[config.mk]
export PLATFORM = ihp-sg13g2
export DESIGN_NAME = instr_sequencer
export DESIGN_NICKNAME = d
export VERILOG_FILES = /design/src/rtl/sap1_pkg.sv /design/src/rtl/ring_counter6.sv /design/src/rtl/instr_sequencer.sv
export SDC_FILE = /design/constraint.sdc
export NUM_CORES = 1
export LEC_CHECK = 0
export BUFFER_PORTS_ARGS = -buffer_cell sg13g2_buf_2
export CAP_MARGIN = 30
export CORE_AREA = 20 20 83 86
export CTS_BUF_LIST = sg13g2_buf_2
export DETAILED_ROUTE_END_ITERATION = 10
export DIE_AREA = 0 0 103 106
export RECOVER_POWER = 100
export SLEW_MARGIN = 0
export SYNTH_ARGS = -nofsm -noshare
export SYNTH_HDL_FRONTEND = slang
export SYNTH_SLANG_ARGS = --single-unit
[constraint.sdc]
create_clock -name clk -period 0.93 [get_ports clk]
set_input_delay 0.186 -clock clk [delete_from_list [all_inputs] [get_ports clk]]
set_output_delay 0.186 -clock clk [all_outputs]
set_load 0.005 [all_outputs]
[src/rtl/sap1_pkg.sv]
// Shared SAP-1 definitions: opcodes, control-word bit positions and the named control words
// that the sequencer issues.
package sap1_pkg;

   localparam logic [3:0] OpLda = 4'h0;
   localparam logic [3:0] OpAdd = 4'h1;
   localparam logic [3:0] OpSub = 4'h2;
   localparam logic [3:0] OpOut = 4'hE;
   localparam logic [3:0] OpHlt = 4'hF;

   // Bit positions in the 12-bit control word, MSB first.
   localparam int unsigned CtrlCp   = 11;
   localparam int unsigned CtrlEp   = 10;
   localparam int unsigned CtrlLmN  = 9;
   localparam int unsigned CtrlCeN  = 8;
   localparam int unsigned CtrlLiN  = 7;
   localparam int unsigned CtrlEiN  = 6;
   localparam int unsigned CtrlLaN  = 5;
   localparam int unsigned CtrlEa   = 4;
   localparam int unsigned CtrlSu   = 3;
   localparam int unsigned CtrlEu   = 2;
   localparam int unsigned CtrlLbN  = 1;
   localparam int unsigned CtrlLoN  = 0;

   localparam logic [11:0] CtrlIdle  = 12'h3E3;
   localparam logic [11:0] CtrlFetT1 = 12'h5E3;
   localparam logic [11:0] CtrlFetT2 = 12'hBE3;
   localparam logic [11:0] CtrlFetT3 = 12'h263;
   localparam logic [11:0] CtrlMarIr = 12'h1A3;
   localparam logic [11:0] CtrlLdaT5 = 12'h2C3;
   localparam logic [11:0] CtrlAluT5 = 12'h2E1;
   localparam logic [11:0] CtrlAddT6 = 12'h3C7;
   localparam logic [11:0] CtrlSubT6 = 12'h3CF;
   localparam logic [11:0] CtrlOutT4 = 12'h3F2;

   function automatic logic op_defined(input logic [3:0] op);
      return op inside {OpLda, OpAdd, OpSub, OpOut, OpHlt};
   endfunction

endpackage

[src/rtl/ring_counter6.sv]
// Six-state one-hot T-state ring; hold freezes it, restart returns it to T1.
module ring_counter6 (
   input  logic       clk,
   input  logic       rst,
   input  logic       hold,
   input  logic       restart,
   output logic [5:0] t_state
);

   logic [5:0] state_q, state_d;

   always_ff @(posedge clk or posedge rst) begin
      if (rst) begin
         state_q <= 6'b000001;
      end else begin
         state_q <= state_d;
      end
   end

   // Hold wins over restart so a halted machine never leaves T4.
   always_comb begin
      state_d = {state_q[4:0], state_q[5]};
      if (restart) state_d = 6'b000001;
      if (hold)    state_d = state_q;
   end

   assign t_state = state_q;

endmodule

[src/rtl/instr_sequencer.sv]
// SAP-1 controller-sequencer: instruction register, T-state ring and control-word decode.
// Define SEQ_VAR_CYCLE_EN to cut each instruction short after its last non-idle T-state.
module instr_sequencer
   import sap1_pkg::*;
(
   input  logic        clk,
   input  logic        rst,
   input  logic [7:0]  bus_in,
   output logic [11:0] ctrl,
   output logic [3:0]  ir_operand,
   output logic [3:0]  opcode,
   output logic [5:0]  t_state,
   output logic        halted
);

   logic [7:0] ir_q, ir_d;
   logic       halted_q, halted_d;
   logic       ring_hold, ring_restart;

   assign opcode     = ir_q[7:4];
   assign ir_operand = ir_q[3:0];
   assign halted     = halted_q;

   always_ff @(posedge clk or posedge rst) begin
      if (rst) begin
         ir_q     <= 8'h00;
         halted_q <= 1'b0;
      end else begin
         ir_q     <= ir_d;
         halted_q <= halted_d;
      end
   end

   always_comb begin
      ir_d     = ir_q;
      halted_d = halted_q;
      if (!halted_q && t_state[2]) ir_d = bus_in;
      if (!halted_q && t_state[3] && opcode == OpHlt) halted_d = 1'b1;
   end

   assign ring_hold = halted_q | (t_state[3] & (opcode == OpHlt));

`ifdef SEQ_VAR_CYCLE_EN
   // At T3 the new opcode is still on the bus, so the NOP shortcut decodes bus_in directly.
   assign ring_restart = ~halted_q & ((t_state[2] & ~op_defined(bus_in[7:4])) |
                                      (t_state[3] & (opcode == OpOut)) |
                                      (t_state[4] & (opcode == OpLda)));
`else
   assign ring_restart = 1'b0;
`endif

   ring_counter6 u_ring (
      .clk     (clk),
      .rst     (rst),
      .hold    (ring_hold),
      .restart (ring_restart),
      .t_state (t_state)
   );

   always_comb begin
      ctrl = CtrlIdle;
      if (!rst && !halted_q) begin
         unique case (1'b1)
            t_state[0]: ctrl = CtrlFetT1;
            t_state[1]: ctrl = CtrlFetT2;
            t_state[2]: ctrl = CtrlFetT3;
            t_state[3]: begin
               case (opcode)
                  OpLda, OpAdd, OpSub: ctrl = CtrlMarIr;
                  OpOut:               ctrl = CtrlOutT4;
                  default:             ctrl = CtrlIdle;
               endcase
            end
            t_state[4]: begin
               case (opcode)
                  OpLda:        ctrl = CtrlLdaT5;
                  OpAdd, OpSub: ctrl = CtrlAluT5;
                  default:      ctrl = CtrlIdle;
               endcase
            end
            t_state[5]: begin
               case (opcode)
                  OpAdd:   ctrl = CtrlAddT6;
                  OpSub:   ctrl = CtrlSubT6;
                  default: ctrl = CtrlIdle;
               endcase
            end
            default: ctrl = CtrlIdle;
         endcase
      end
   end

endmodule

# Word level (Yosys, flattened, before mapping)
# Cells that the tools add are included.
dict set report word_totals {
  reg_bits 15
  input_bits 10
  wordCells 23
}
dict set report classes {
  eq_ne 4
  mux 5
  n_bitwise 2
  n_reduce_logical 9
}
# operator n
set op_table {}
lappend op_table {{one-hot mux 12 bit (6 select lines)} 1}
lappend op_table {{one-hot mux 10 bit (2 select lines)} 1}
lappend op_table {{one-hot mux 9 bit (2 select lines)} 1}
lappend op_table {{2-to-1 mux 12 bit} 1}
lappend op_table {{one-hot mux 6 bit (2 select lines)} 1}
lappend op_table {{equality test 4 bit (second input constant)} 2}
lappend op_table {{equality test 4 x 1 -> 1 bit (second input constant)} 1}
lappend op_table {{equality test 4 x 2 -> 1 bit (second input constant)} 1}
lappend op_table {{logical AND 1 bit} 4}
lappend op_table {{logical NOT 4 bit} 1}
lappend op_table {{OR reduction 3 bit} 1}
lappend op_table {{logical NOT 1 bit} 2}
lappend op_table {{OR reduction 2 bit} 1}
lappend op_table {{AND 1 bit} 1}
lappend op_table {{OR 1 bit} 1}

# Longest topological paths before layout
# Gate-level depths: netlist of the first run.
dict set report logic_depth {
  ltp_word 5
  ltp_mapped 5
  depth_no_buf 4
}

# Modules after synthesis
# Synthesis of the first run repeated with hierarchy kept, for this count alone.
dict set report unflattened {
  hier_cells 89
  hier_area_um2 1511.4
}
# mod instances cells_per_inst area_per_inst_um2 seq_area_each_um2
set modules_own_cells {}
lappend modules_own_cells {instr_sequencer 1 64 1037.8 440.9}
lappend modules_own_cells {ring_counter6 1 25 473.6 293.9}

# Worst setup path after synthesis of the first run
# No wires, ideal clock.
dict set report synth_path {
  path_type {flip-flop to flip-flop}
  start {reg ir_q[5]}
  end {reg u_ring.state_q[5] (netlist: u_ring.t_state[5])}
  setup_ns 0.122
  arrival_ns 0.756
  setup_slack_ns 0.052
  stages_incl_launch_ff 5
  n_path_buf 1
  path_cell_list {dfrbpq_1 and4_1 a21o_2 buf_8 mux2_1}
}
dict set report synth_via {
  elab_chain_cells 3
}
# element line_no
set synth_rtl {}
lappend synth_rtl {{start: declaration} instr_sequencer.sv:16} ;# logic [7:0] ir_q, ir_d;
lappend synth_rtl {{start signal: assignment} instr_sequencer.sv:29} ;# ir_q <= ir_d;
lappend synth_rtl {{equality test 4 bit} instr_sequencer.sv:41} ;# assign ring_hold = halted_q | (t_state[3] & (opcode == OpHlt));
lappend synth_rtl {{AND 1 bit} instr_sequencer.sv:41}
lappend synth_rtl {{OR 1 bit} instr_sequencer.sv:41}
lappend synth_rtl {{end signal: assignment} ring_counter6.sv:16} ;# state_q <= state_d;
lappend synth_rtl {{end: declaration} ring_counter6.sv:10} ;# logic [5:0] state_q, state_d;
# Every way passes these cells.
# A chain may end at the register's enable or synchronous reset.

# Worst setup path in the final report of the first run
dict set report layout_path {
  start {reg halted_q (netlist: halted)}
  end {out ctrl[5]}
}
dict set report layout_via {
  elab_chain_cells 3
}
# element line_no
set layout_rtl {}
lappend layout_rtl {{start: declaration} instr_sequencer.sv:17} ;# logic halted_q, halted_d;
lappend layout_rtl {{start signal: assignment} instr_sequencer.sv:30} ;# halted_q <= halted_d;
lappend layout_rtl {{logical NOT 1 bit} instr_sequencer.sv:62} ;# if (!rst && !halted_q) begin
lappend layout_rtl {{logical AND 1 bit} instr_sequencer.sv:62}
lappend layout_rtl {{2-to-1 mux 12 bit} instr_sequencer.sv:62}
lappend layout_rtl {{end: declaration} instr_sequencer.sv:9} ;# output logic [11:0] ctrl,
# Every way passes these cells.

==> results.txt, run 1 <==
- Post-synth net total: 88
- After filler insertion, the fill cell instance count of the layout stands at 226.
- For this run, the top clock speed supported by timing is 0.877 GHz.
- Die Outline Area: 10900 um^2
- Last weighted congestion value of the routability-driven placer: 0.546
- The worst path uses 123% of the clock period.
* Num rows: 16
- Cells with a size suffix above 1 make up 36.7% of the layout.
* First-pass GRT wire length: between 5000 and 6000 um
- Synthesized netlist cell count: 78
- Entering global routing, the biggest net connects 9 pins.
* Cell area after placement: 1940 um^2
- IR drop worst, VDD: between 10 and 15 mV
* Pwr Total: between 3000 and 4000 uW
* Unrepaired setup endpoints after global routing: yes
* Mean Syn Cell Area: 18.2 um^2
* Violated checks: negative setup slack
* Metal3 wire len: 1650 um
- In this run the worst hold path is classified as in2reg.
* Clock sink total: 15
* Worst Tran Pin Value: between 0.2 and 0.25 ns
* Fin util: 57.6%
- Core Region: ~3800 um^2
- DP HPWL: around 2800 um
- The total count of max-transition violations in the final report came to 0.
- Vias post-DR: 859
- Number of buffers created by CTS: 5
- Clock-pin slew was measured on the worst setup and hold paths at 0.05 ns.
* Layout area overhead: 53.4%
- For this run, the number of Yosys warnings is 1.
* Run status: finished with violations
* Wire length reported by the detailed router: between 3000 and 4000 um
- The synthesized netlist occupies a cell area of 1420 um^2.
- The worst setup path is captured at an output pin.
* Count of distinct cell types in the synthesized netlist: 24
* Wire length per cell after detailed routing: 23.2 um
- The first detailed-routing pass ran for 4 iterations.
- Data on the critical path is required at its endpoint by 0.74 ns.
* Antenna Nets Post-Route: 0
* I/O pin count: 37
- The root buffer cell chosen for the clock tree is buf_2.
- TritonCTS built the clock tree.
- Wire length on Metal4: 186 um
* Average vias per placed instance: ~5.2
* Type of origin of the critical path: register
* Smallest setup slack after layout: -0.210 ns
* Tapcell Cnt: 0
- Global routing consumed, over all layers together, 5.10% of the routing resources.
* Static leakage: 0.110 uW
- Clk_skew: 0.00364 ns
- Count of unresolved DRC violations after routing: 0
- Number of antenna diodes: 0
- The share of the Yosys chip area taken by registers is 51.9%.
- At the placement stage, the worst setup path has a slack of -0.0493 ns.
* Via count of the first global-routing pass: approximately 850
- The hold violation count in the final report came to 0.
- The setup path with the least slack is of type reg2out.
* Final instance area: between 2000 and 2500 um^2
- Number of max-fanout violations in the final report: 0
- Crit Path Max Fanout: 3
* Die width: 103 um
* Tmin final: around 1.1 ns
- Areal power density over the cells: 1490 nW/um^2
- The initial utilization of the core area, before any placement, comes to a little under two fifths.
* Clock latency at the later pin of the worst-skew pair: between 0.15 and 0.2 ns
- Number of buffers on the longest clock path: 2
- Number of max-cap violations: 0
* Remaining Overflow, GRT: 0
- In this run, synthesis produced a sequential element count of 15.
- Setup violations remaining at the end of the flow were counted as 14.
- The worst pin sits at a relative slew slack of 92.0%.
- Initial antenna violation count: 0
* Number of H-tree levels: 2
* Y dimension of the die: 106 um
* Number of port buffers: 36
- Critical path data arrival time: between 0.9 and 1 ns
- Final net count: about 180
- Metal2 layer wirelength in the final routing: 2020 um
* Detailed router's first-iteration violation count: 67
==> sequential cells by signal, summed over array words and instances, names as in the netlist <==
signal,cells
halted,1
ir_q,8
u_ring.t_state,6
==> worst max-delay path: stages, from the launching register on <==
cell and delay, ns:
dfrbpq_2 0.19, or2_1 0.13, buf_1 0.08, nor4_1 0.17
nand3_1 0.11, buf_2 0.10
==> report_power, final <==
group	total, uW	switching [uW]	internal (uW)
clock	244	134	109
combinational	1530	706	820
sequential	1480	140	1340
==> routing by layer <==
metal	up-vias	GRT usage [%]	share of wire, %
Metal1	455	-	-
Metal2	369	13.6	52
Metal3	35	7.67	43
Metal5	-	0	0
Metal4	0	0	4.8
==> path summary, 6_finish.rpt <==
kind                                     start                             to  slack [ns]  depth (start not counted)
min in group asynchronous                  rst  u_ring.t_state[1]$_DFFE_PP0N_        0.23                          2
hold / removal                       bus_in[6]            ir_q[6]$_DFFE_PP0P_        0.20                          2
max in group asynchronous                  rst            ir_q[1]$_DFFE_PP0P_        0.26                          4
setup / recovery            halted$_DFFE_PP0P_                        ctrl[5]       -0.21                          5
setup reg to reg           ir_q[5]$_DFFE_PP0P_  u_ring.t_state[5]$_DFFE_PP0N_       -0.06                          5
hold reg to reg            ir_q[0]$_DFFE_PP0P_            ir_q[0]$_DFFE_PP0P_        0.32                          1
==> cells in the final DEF (no fill, tap or decap), types with 3 or more instances in the layout <==
cell	synthesis	routed
buf_1	0	48
buf_2	1	41
dfrbpq_1	15	12
mux2_1	9	9
nor2_2	0	5
nand3_1	5	5
o21ai_1	4	4
nor2_1	9	4
inv_1	3	4
nand2b_1	4	3
or2_1	3	3
nand2_2	0	3
dfrbpq_2	0	3
==> repair_timing <==
| action | CTS | global route |
|---|---|---|
| hold buffers | 0 | 0 |
| cloned | 0 | 0 |
| endpoints found under the setup margin | 17 | 24 |
| pin swaps | 13 | 13 |
| gates resized for setup | 18 | 13 |
| setup buffers | 11 | 11 |
==> Yosys cell counts <==
master | number | area (um^2)
a21o_2 | 1 | 14.5
a21oi_1 | 2 | 18.1
and2_1 | 2 | 18.1
and4_1 | 1 | 14.5
buf_2 | 1 | 9.07
buf_8 | 1 | 23.6
dfrbpq_1 | 15 | 735
inv_1 | 3 | 16.3
mux2_1 | 9 | 163
mux2_2 | 1 | 20.0
nand2_1 | 5 | 36.3
nand2b_1 | 4 | 36.3
nand3_1 | 5 | 45.4
nand3b_1 | 1 | 12.7
nand4_1 | 2 | 21.8
nor2_1 | 9 | 65.3
nor2b_1 | 3 | 27.2
nor3_1 | 2 | 18.1
nor4_1 | 1 | 10.9
nor4_2 | 1 | 21.8
o21ai_1 | 4 | 36.3
or2_1 | 3 | 27.2
or2_2 | 1 | 10.9
xor2_1 | 1 | 14.5
==> logic make-up (layout without fill, tap and decap cells) <==
family / after synthesis / after routing / share of synthesized area (%)
compound gates: 7 / 7 / 4.87
xor+xnor: 1 / 1 / 1.02
buf+inv: 5 / 93 / 3.46
flops: 15 / 15 / 51.9
mux: 10 / 10 / 12.9
simple gates: 40 / 40 / 25.9
==> layout make-up <==
| class | count | area (um^2) | share of cell area (%) |
|---|---|---|---|
| sequential | 15 | 740 | 34.1 |
| multi-input combinational | 58 | 691 | 31.8 |
| clock buffer | 5 | 45.4 | 2.09 |
| inverter | 3 | 16.3 | 0.751 |
| timing repair buffer | 84 | 675 | 31.1 |
| clock inverter | 1 | 5.44 | 0.250 |
==> metrics by stage <==
stage               hold WS (ns)  setup TNS (ns)  cells
finish                     0.197           -1.85    166
global route               0.191           -3.28    166
CTS                        0.193           -1.31    158
detailed placement         0.311          -0.347    141
global placement           0.307          -0.175    141
floorplan                  0.307               0     78
Power figures use the tool's default switching activity.
==> inputs of run 2 (changes only) <==
- clock period: 0.93 -> 1.45 ns (I/O delays scaled with it)
==> results.txt, run 2 (synthesized netlist as in run 1, its figures left out) <==
* Pin count of the biggest net entering global routing: 9
- In the final layout, the multi-input gates occupy 631 um^2.
- For this run, design rule violations remaining after detail routing come to 0.
* Remaining Overflow, GRT: 0
* Clk_skew: 0.00413 ns
* Clock tree from TritonCTS: done
* CP cell instances: or2_1, nor3_1, and2_1, nand4_1, buf_2
* Tapcell Cnt: 0
- Summing internal, switching and leakage power gives 1750 uW.
- Fill cells in the final layout number 240.
- Worst hold path depth: 2
* Final instance area: approximately 1700 um^2
* Effective utilization at floorplan: a little under two fifths
- Power spread over the standard cell area amounts to 1010 nW/um^2.
- Total of hold buffers inserted after clock tree synthesis: 0
- Commonest non-fill, non-tap cell in the layout: buf_1
* Setup TNS: 0 ns
- Clock latency at the later pin of the worst-skew pair: 0.18 ns
* FF+latch area: 735 um^2
* Number of antenna diodes: 0
- During placement, the flow inserted port buffers numbering 36.
- Broken down by cell family, the worst path's largest delay share belongs to simple AND/OR/NAND/NOR gates.
* Wire length on Metal4: approximately 65 um
* Layout area overhead: 22.3%
- Fin util: between 40% and 50%
* Count of pins over their slew limit: 0
* Cell area after placement: 1730 um^2
* Final net count: 132
- Number of max-fanout violations in the final report: 0
* IR drop worst, VDD: 5.77 mV
* Startpoint of the most critical register-to-register path: u_ring.t_state[2]$_DFFE_PP0N_
* Final hold violations: 0
- Before antenna repair, the detailed router went through 4 iterations.
- The top cell types in the final layout, fill and taps aside, are buf_1, dfrbpq_1, buf_2, nor2_1, mux2_1.
- Cell depth of the worst flop-to-flop path: 3
* Worst min-delay path startpoint: bus_in[5]
- Static leakage: 0.134 uW
* Min-delay worst type: in2reg
- Die Outline Area: 10900 um^2
- Once detail routing completed, the nets flagged for antenna violations numbered 0.
* First-pass GRT wire length: 4870 um
* Tmin final: 1.35 ns
* Overall routing resource usage: 4.35%
- The flow ran to the end, and the final reports show no timing, DRC or antenna violations.
- DP HPWL: approximately 2600 um
- Slowest Stage Delay on Critical Path: 0.25 ns
* Number of max-cap violations: 0
- Die width: 103 um
- Dividing the detail-routed via count by the number of cells gives 5.83.
- For this design, the slowest cell found on the critical path is dfrbpq_1.
- Counting every sink on the clock net gives 15.
- CTS placed an instance of buf_2 at the clock tree root.
* Endpoint type of the worst setup path: output pin
- Critical path data arrival time: between 1 and 1.5 ns
* Portion of the clock cycle consumed by the worst path in the final layout: 92.8%
- Path type of the worst setup path: reg2out
- Setup repair after global routing left no endpoint under its margin.
- The H-tree was split into 2 levels.
- Wire length reported by the detailed router: roughly 3200 um
- Number of buffers on the longest clock path: 2
- Y dimension of the die: 106 um
- Number of buffers created by CTS: 5
- The setup check on the worst reg-to-reg path leaves a slack of 0.41 ns.
* Max-slew headroom at the worst pin: 91.6%
- Last weighted congestion value of the routability-driven placer: 0.555
- Quantity of gates resized following cts: 0
* Initial antenna violation count: 0
- Detailed router's first-iteration violation count: 36
- The number of buffers and inverters on the critical path is 1.
- In this run the count of I/O pins placed on the die edge is 37.
- The register with the most flip-flops in the layout has 8 of them.
- At the pin with the least slew margin, the transition time is 0.210 ns.
- Fraction of final layout cells sized beyond drive strength 1: 14.0%
- In this run the core area contains 16 standard-cell rows.
- Wire length per cell after detailed routing: 26.8 um
- Metal2 layer wirelength in the final routing: 1560 um
- Max Clk Rate: 0.743 GHz
- R2r endpoint: ir_q[0]$_DFFE_PP0P_
- Counting flops per register, the top entry is ir_q.
* End point of the most critical hold path: ir_q[5]$_DFFE_PP0P_
* Via count of the first global-routing pass: 714
- Clock-pin slew was measured on the worst setup and hold paths at around 0.05 ns.
* Data required time of the critical path: 1.16 ns
* Post CTS Setup Buffer Count: 0
- For this block, the via count after detailed routing is 706.
- Setup violations remaining at the end of the flow were counted as 0.
- The core region is 3770 um^2.
- Of all nets on the critical path, the largest fanout is 8.
* Type of origin of the critical path: register
- Metal3 wire len: 1620 um
## run 2: cell count changes in the layout (fill, tap and decap cells not counted), sizes merged
cell	before	now
buf	89	44
## run 2: layout make-up
class                           count  area share [%]
Clock buffer                        5            2.62
Clock inverter                      1           0.314
Inverter                            3           0.942
Multi-Input combinational cell     58            36.4
Sequential cell                    15            42.4
Timing Repair Buffer               39            17.3
## run 2: how the worst max path moves through the flow
| stage | start | to | slack [ns] | depth (start not counted) |
|---|---|---|---|---|
| final | u_ring.t_state[4]$_DFFE_PP0N_ | ctrl[6] | 0.10 | 5 |
| after global routing | u_ring.t_state[4]$_DFFE_PP0N_ | ctrl[6] | 0.004 | 5 |
| after CTS | u_ring.t_state[4]$_DFFE_PP0N_ | ctrl[6] | 0.09 | 5 |
| after detailed placement | rst | ctrl[1] | 0.23 | 5 |
| after global placement | rst | ctrl[1] | 0.26 | 5 |
| after floorplan | rst | ctrl[1] | 0.45 | 3 |
## run 2: report_power, final
group	internal (uW)	switching, uW
clock network	70.1	91.0
registers	850	181
logic	310	244
## run 2: metrics by stage
stage,setup WS [ns],hold slack (ns),instances
global route,0.00355,0.274,121
global placement,0.258,0.307,115
detailed placement,0.226,0.312,115
CTS,0.0886,0.290,121
floorplan,0.449,0.307,78
finish,0.104,0.297,121
## run 2: worst reg2reg max path, delay by kind of cell, from the launching register on
family / cells / stage delay [ns]
flops: 1 / 0.26
simple gates: 1 / 0.25
buf+inv: 1 / 0.22
mux: 1 / 0.20
## run 2: layer usage
metal   up-vias  share of wire [%]  global-route usage [%]
Metal1      366                  -                       -
Metal2      325                 48                    10.8
Metal3       15                 50                    7.14
Metal4        0                2.0                       0
Metal5        -                  0                       0
==> inputs of run 3 (changes only) <==
- CAP_MARGIN: 30 -> 40
- RECOVER_POWER: 100 -> 25
==> results.txt, run 3 (synthesized netlist as in run 1, its figures left out) <==
- The flow ran to the end, and the final reports show no timing, DRC or antenna violations.
- Crit Path Max Fanout: 8
- Number of H-tree levels: 2
* Most used cells in the layout excluding fill and tap cells: buf_2, dfrbpq_1, nor2_1, mux2_1
* IR drop worst, VDD: 5.40 mV
- Global routing used 7.14% of the available Metal3 tracks.
- Register ranked first by flip-flop count: ir_q
- Compared with the post-synthesis result, the final layout area differs by 25.7%.
* Die width: just over 100 um
- Num rows: 16
- Path type of the worst setup path: reg2out
* Endpoint type of the worst setup path: output pin
- Worst Tran Pin Value: 0.209 ns
* Cell depth of the worst flop-to-flop path: 3
- Final net count: 132
- Number of max-fanout violations in the final report: 0
* CP cell instances: or2_1, nor3_1, and2_1, nand4_1, buf_2
* Type of origin of the critical path: register
* Max Clk Rate: between 0.7 and 0.8 GHz
* DP HPWL: ~2600 um
- The total area inside the core boundary comes to 3770 um^2.
- After detailed routing, the average wire length per cell comes to 27.3 um.
- Count of unresolved DRC violations after routing: 0
- Initial antenna violation count: 0
* R2r endpoint: ir_q[0]$_DFFE_PP0P_
- Counting every sink on the clock net gives 15.
* Average vias per placed instance: 5.66
* Quantity of gates resized following cts: 0
- Cells with a size suffix above 1 make up 36.4% of the layout.
- The first global-routing pass estimated 4870 um of wire.
- The slowest stage of the critical path belongs to the cell dfrbpq_1.
* Y dimension of the die: 106 um
- TritonCTS built the clock tree.
- Including well taps, the total number of placed cells is 115.
* Final std cells w/o fill: 121
* Total iterations of the first detailed-routing run: 4
- Areal power density over the cells: 1010 nW/um^2
* Endpoints failing setup: 0
- Portion of the clock cycle consumed by the worst path in the final layout: 93.5%
- On the worst path, the slowest cell contributes a delay of 0.25 ns.
* Wire length reported by the detailed router: 3300 um
- Data arrives at the worst endpoint at around 1.1 ns.
- Tapcell Cnt: 0
* Unrepaired setup endpoints after global routing: no
- Post CTS Setup Buffer Count: 0
- No sink is reached through more buffers than the 2 on the longest clock path.
- For this run, the total global-route usage over all layers was measured as 4.35%.
- Number of buffers created by CTS: 5
- The worst hold path begins at bus_in[5].
- For this run, global-route usage on Metal4 was measured as 0%.
- The clock arrives with 0.00492 ns of skew.
* Number of max-cap violations: 0
- Fin Hold WS: a little under 0.3 ns
* Pin count of the biggest net entering global routing: 9
* Worst hold path depth: 2
* Die Outline Area: 10900 um^2
- Vias post-DR: a little under 700
- In this run the worst hold path is classified as in2reg.
* Most Crowded Layer GR: Metal2
- The detailed router finished its first iteration with 54 violations.
* Startpoint of the most critical register-to-register path: u_ring.t_state[2]$_DFFE_PP0N_
- Final hold violations: 0
- Number of antenna diodes: 0
- Last weighted congestion value of the routability-driven placer: 0.555
- Max-slew headroom at the worst pin: 91.7%
- Tmin final: 1.36 ns
- For this design the static power due to leakage is 0.134 uW.
- Remaining Overflow, GRT: 0
* Antenna Nets Post-Route: 0
- Data required time of the critical path: 1.16 ns
- End point of the most critical hold path: ir_q[5]$_DFFE_PP0P_
- Clock-pin slew was measured on the worst setup and hold paths at 0.05 ns.
* Cell at the root of the clock tree: buf_2
* Largest register FFs: 8
* Via count of the first global-routing pass: 714
* Setup TNS: 0 ns
* Metal2 track utilization from global routing: 10.8%
* Worst-case register-to-register setup slack: 0.41 ns
* Number of port buffers: 36
- The library cell used most frequently in the layout, excluding fill and tap cells, is buf_2.
* I/O pin count: 37
- Once layout is complete, the utilization of the core stands at 47.2%.
- Total of hold buffers inserted after clock tree synthesis: 0
* Effective utilization at floorplan: 37.5%
- Clock latency at the later pin of the worst-skew pair: 0.18 ns
* Count of pins over their slew limit: 0
==> run 3: cell count changes in the layout (fill, tap and decap cells not counted) <==
| cell | previous run | this run |
|---|---|---|
| a21o_2 | 0 | 1 |
| a21o_1 | 1 | 0 |
| buf_2 | 14 | 40 |
| buf_1 | 30 | 4 |
==> run 3: worst max-delay path by stage <==
| stage | from | to | slack [ns] | cells after the start |
|---|---|---|---|---|
| finish | u_ring.t_state[4]$_DFFE_PP0N_ | ctrl[6] | 0.09 | 5 |
| global placement | rst | ctrl[1] | 0.26 | 5 |
| detailed placement | rst | ctrl[1] | 0.23 | 5 |
| floorplan | rst | ctrl[1] | 0.45 | 3 |
| CTS | u_ring.t_state[4]$_DFFE_PP0N_ | ctrl[6] | 0.09 | 5 |
| global route | u_ring.t_state[4]$_DFFE_PP0N_ | ctrl[6] | 0.003 | 5 |
==> run 3: area by class of cell <==
type                       instances  area, um^2
clock buffer                       5        45.4
clock inverter                     1        5.44
sequential                        15         735
multi-input combinational         58         633
fill                             229        1990
timing repair buffer              39         347
inverter                           3        16.3
==> run 3: metrics by stage <==
| stage | total power, uW | setup slack, ns | cell area, um^2 |
|---|---|---|---|
| finish | 1800 | 0.0936 | 1780 |
| global route | 1910 | 0.00323 | 1780 |
| floorplan | 1400 | 0.449 | 1420 |
| detailed placement | 1660 | 0.226 | 1730 |
| CTS | 1820 | 0.0886 | 1780 |
| global placement | 1640 | 0.258 | 1730 |
==> run 3: critical path: cells and delay by family (launching register included) <==
family        cells  cell delay [ns]
simple gates      4             0.52
flops             1             0.25
buf+inv           1             0.11
==> run 3: where the power goes <==
| part | switching, uW | total [uW] | internal [uW] |
|---|---|---|---|
| combinational | 244 | 601 | 357 |
| clock | 90.9 | 161 | 70.1 |
| sequential | 186 | 1040 | 850 |
==> run 3: metal layers <==
layer,routed length (um),up-vias
Metal5,0,-
Metal4,24,0
Metal3,1610,8
Metal2,1660,311
Metal1,-,366
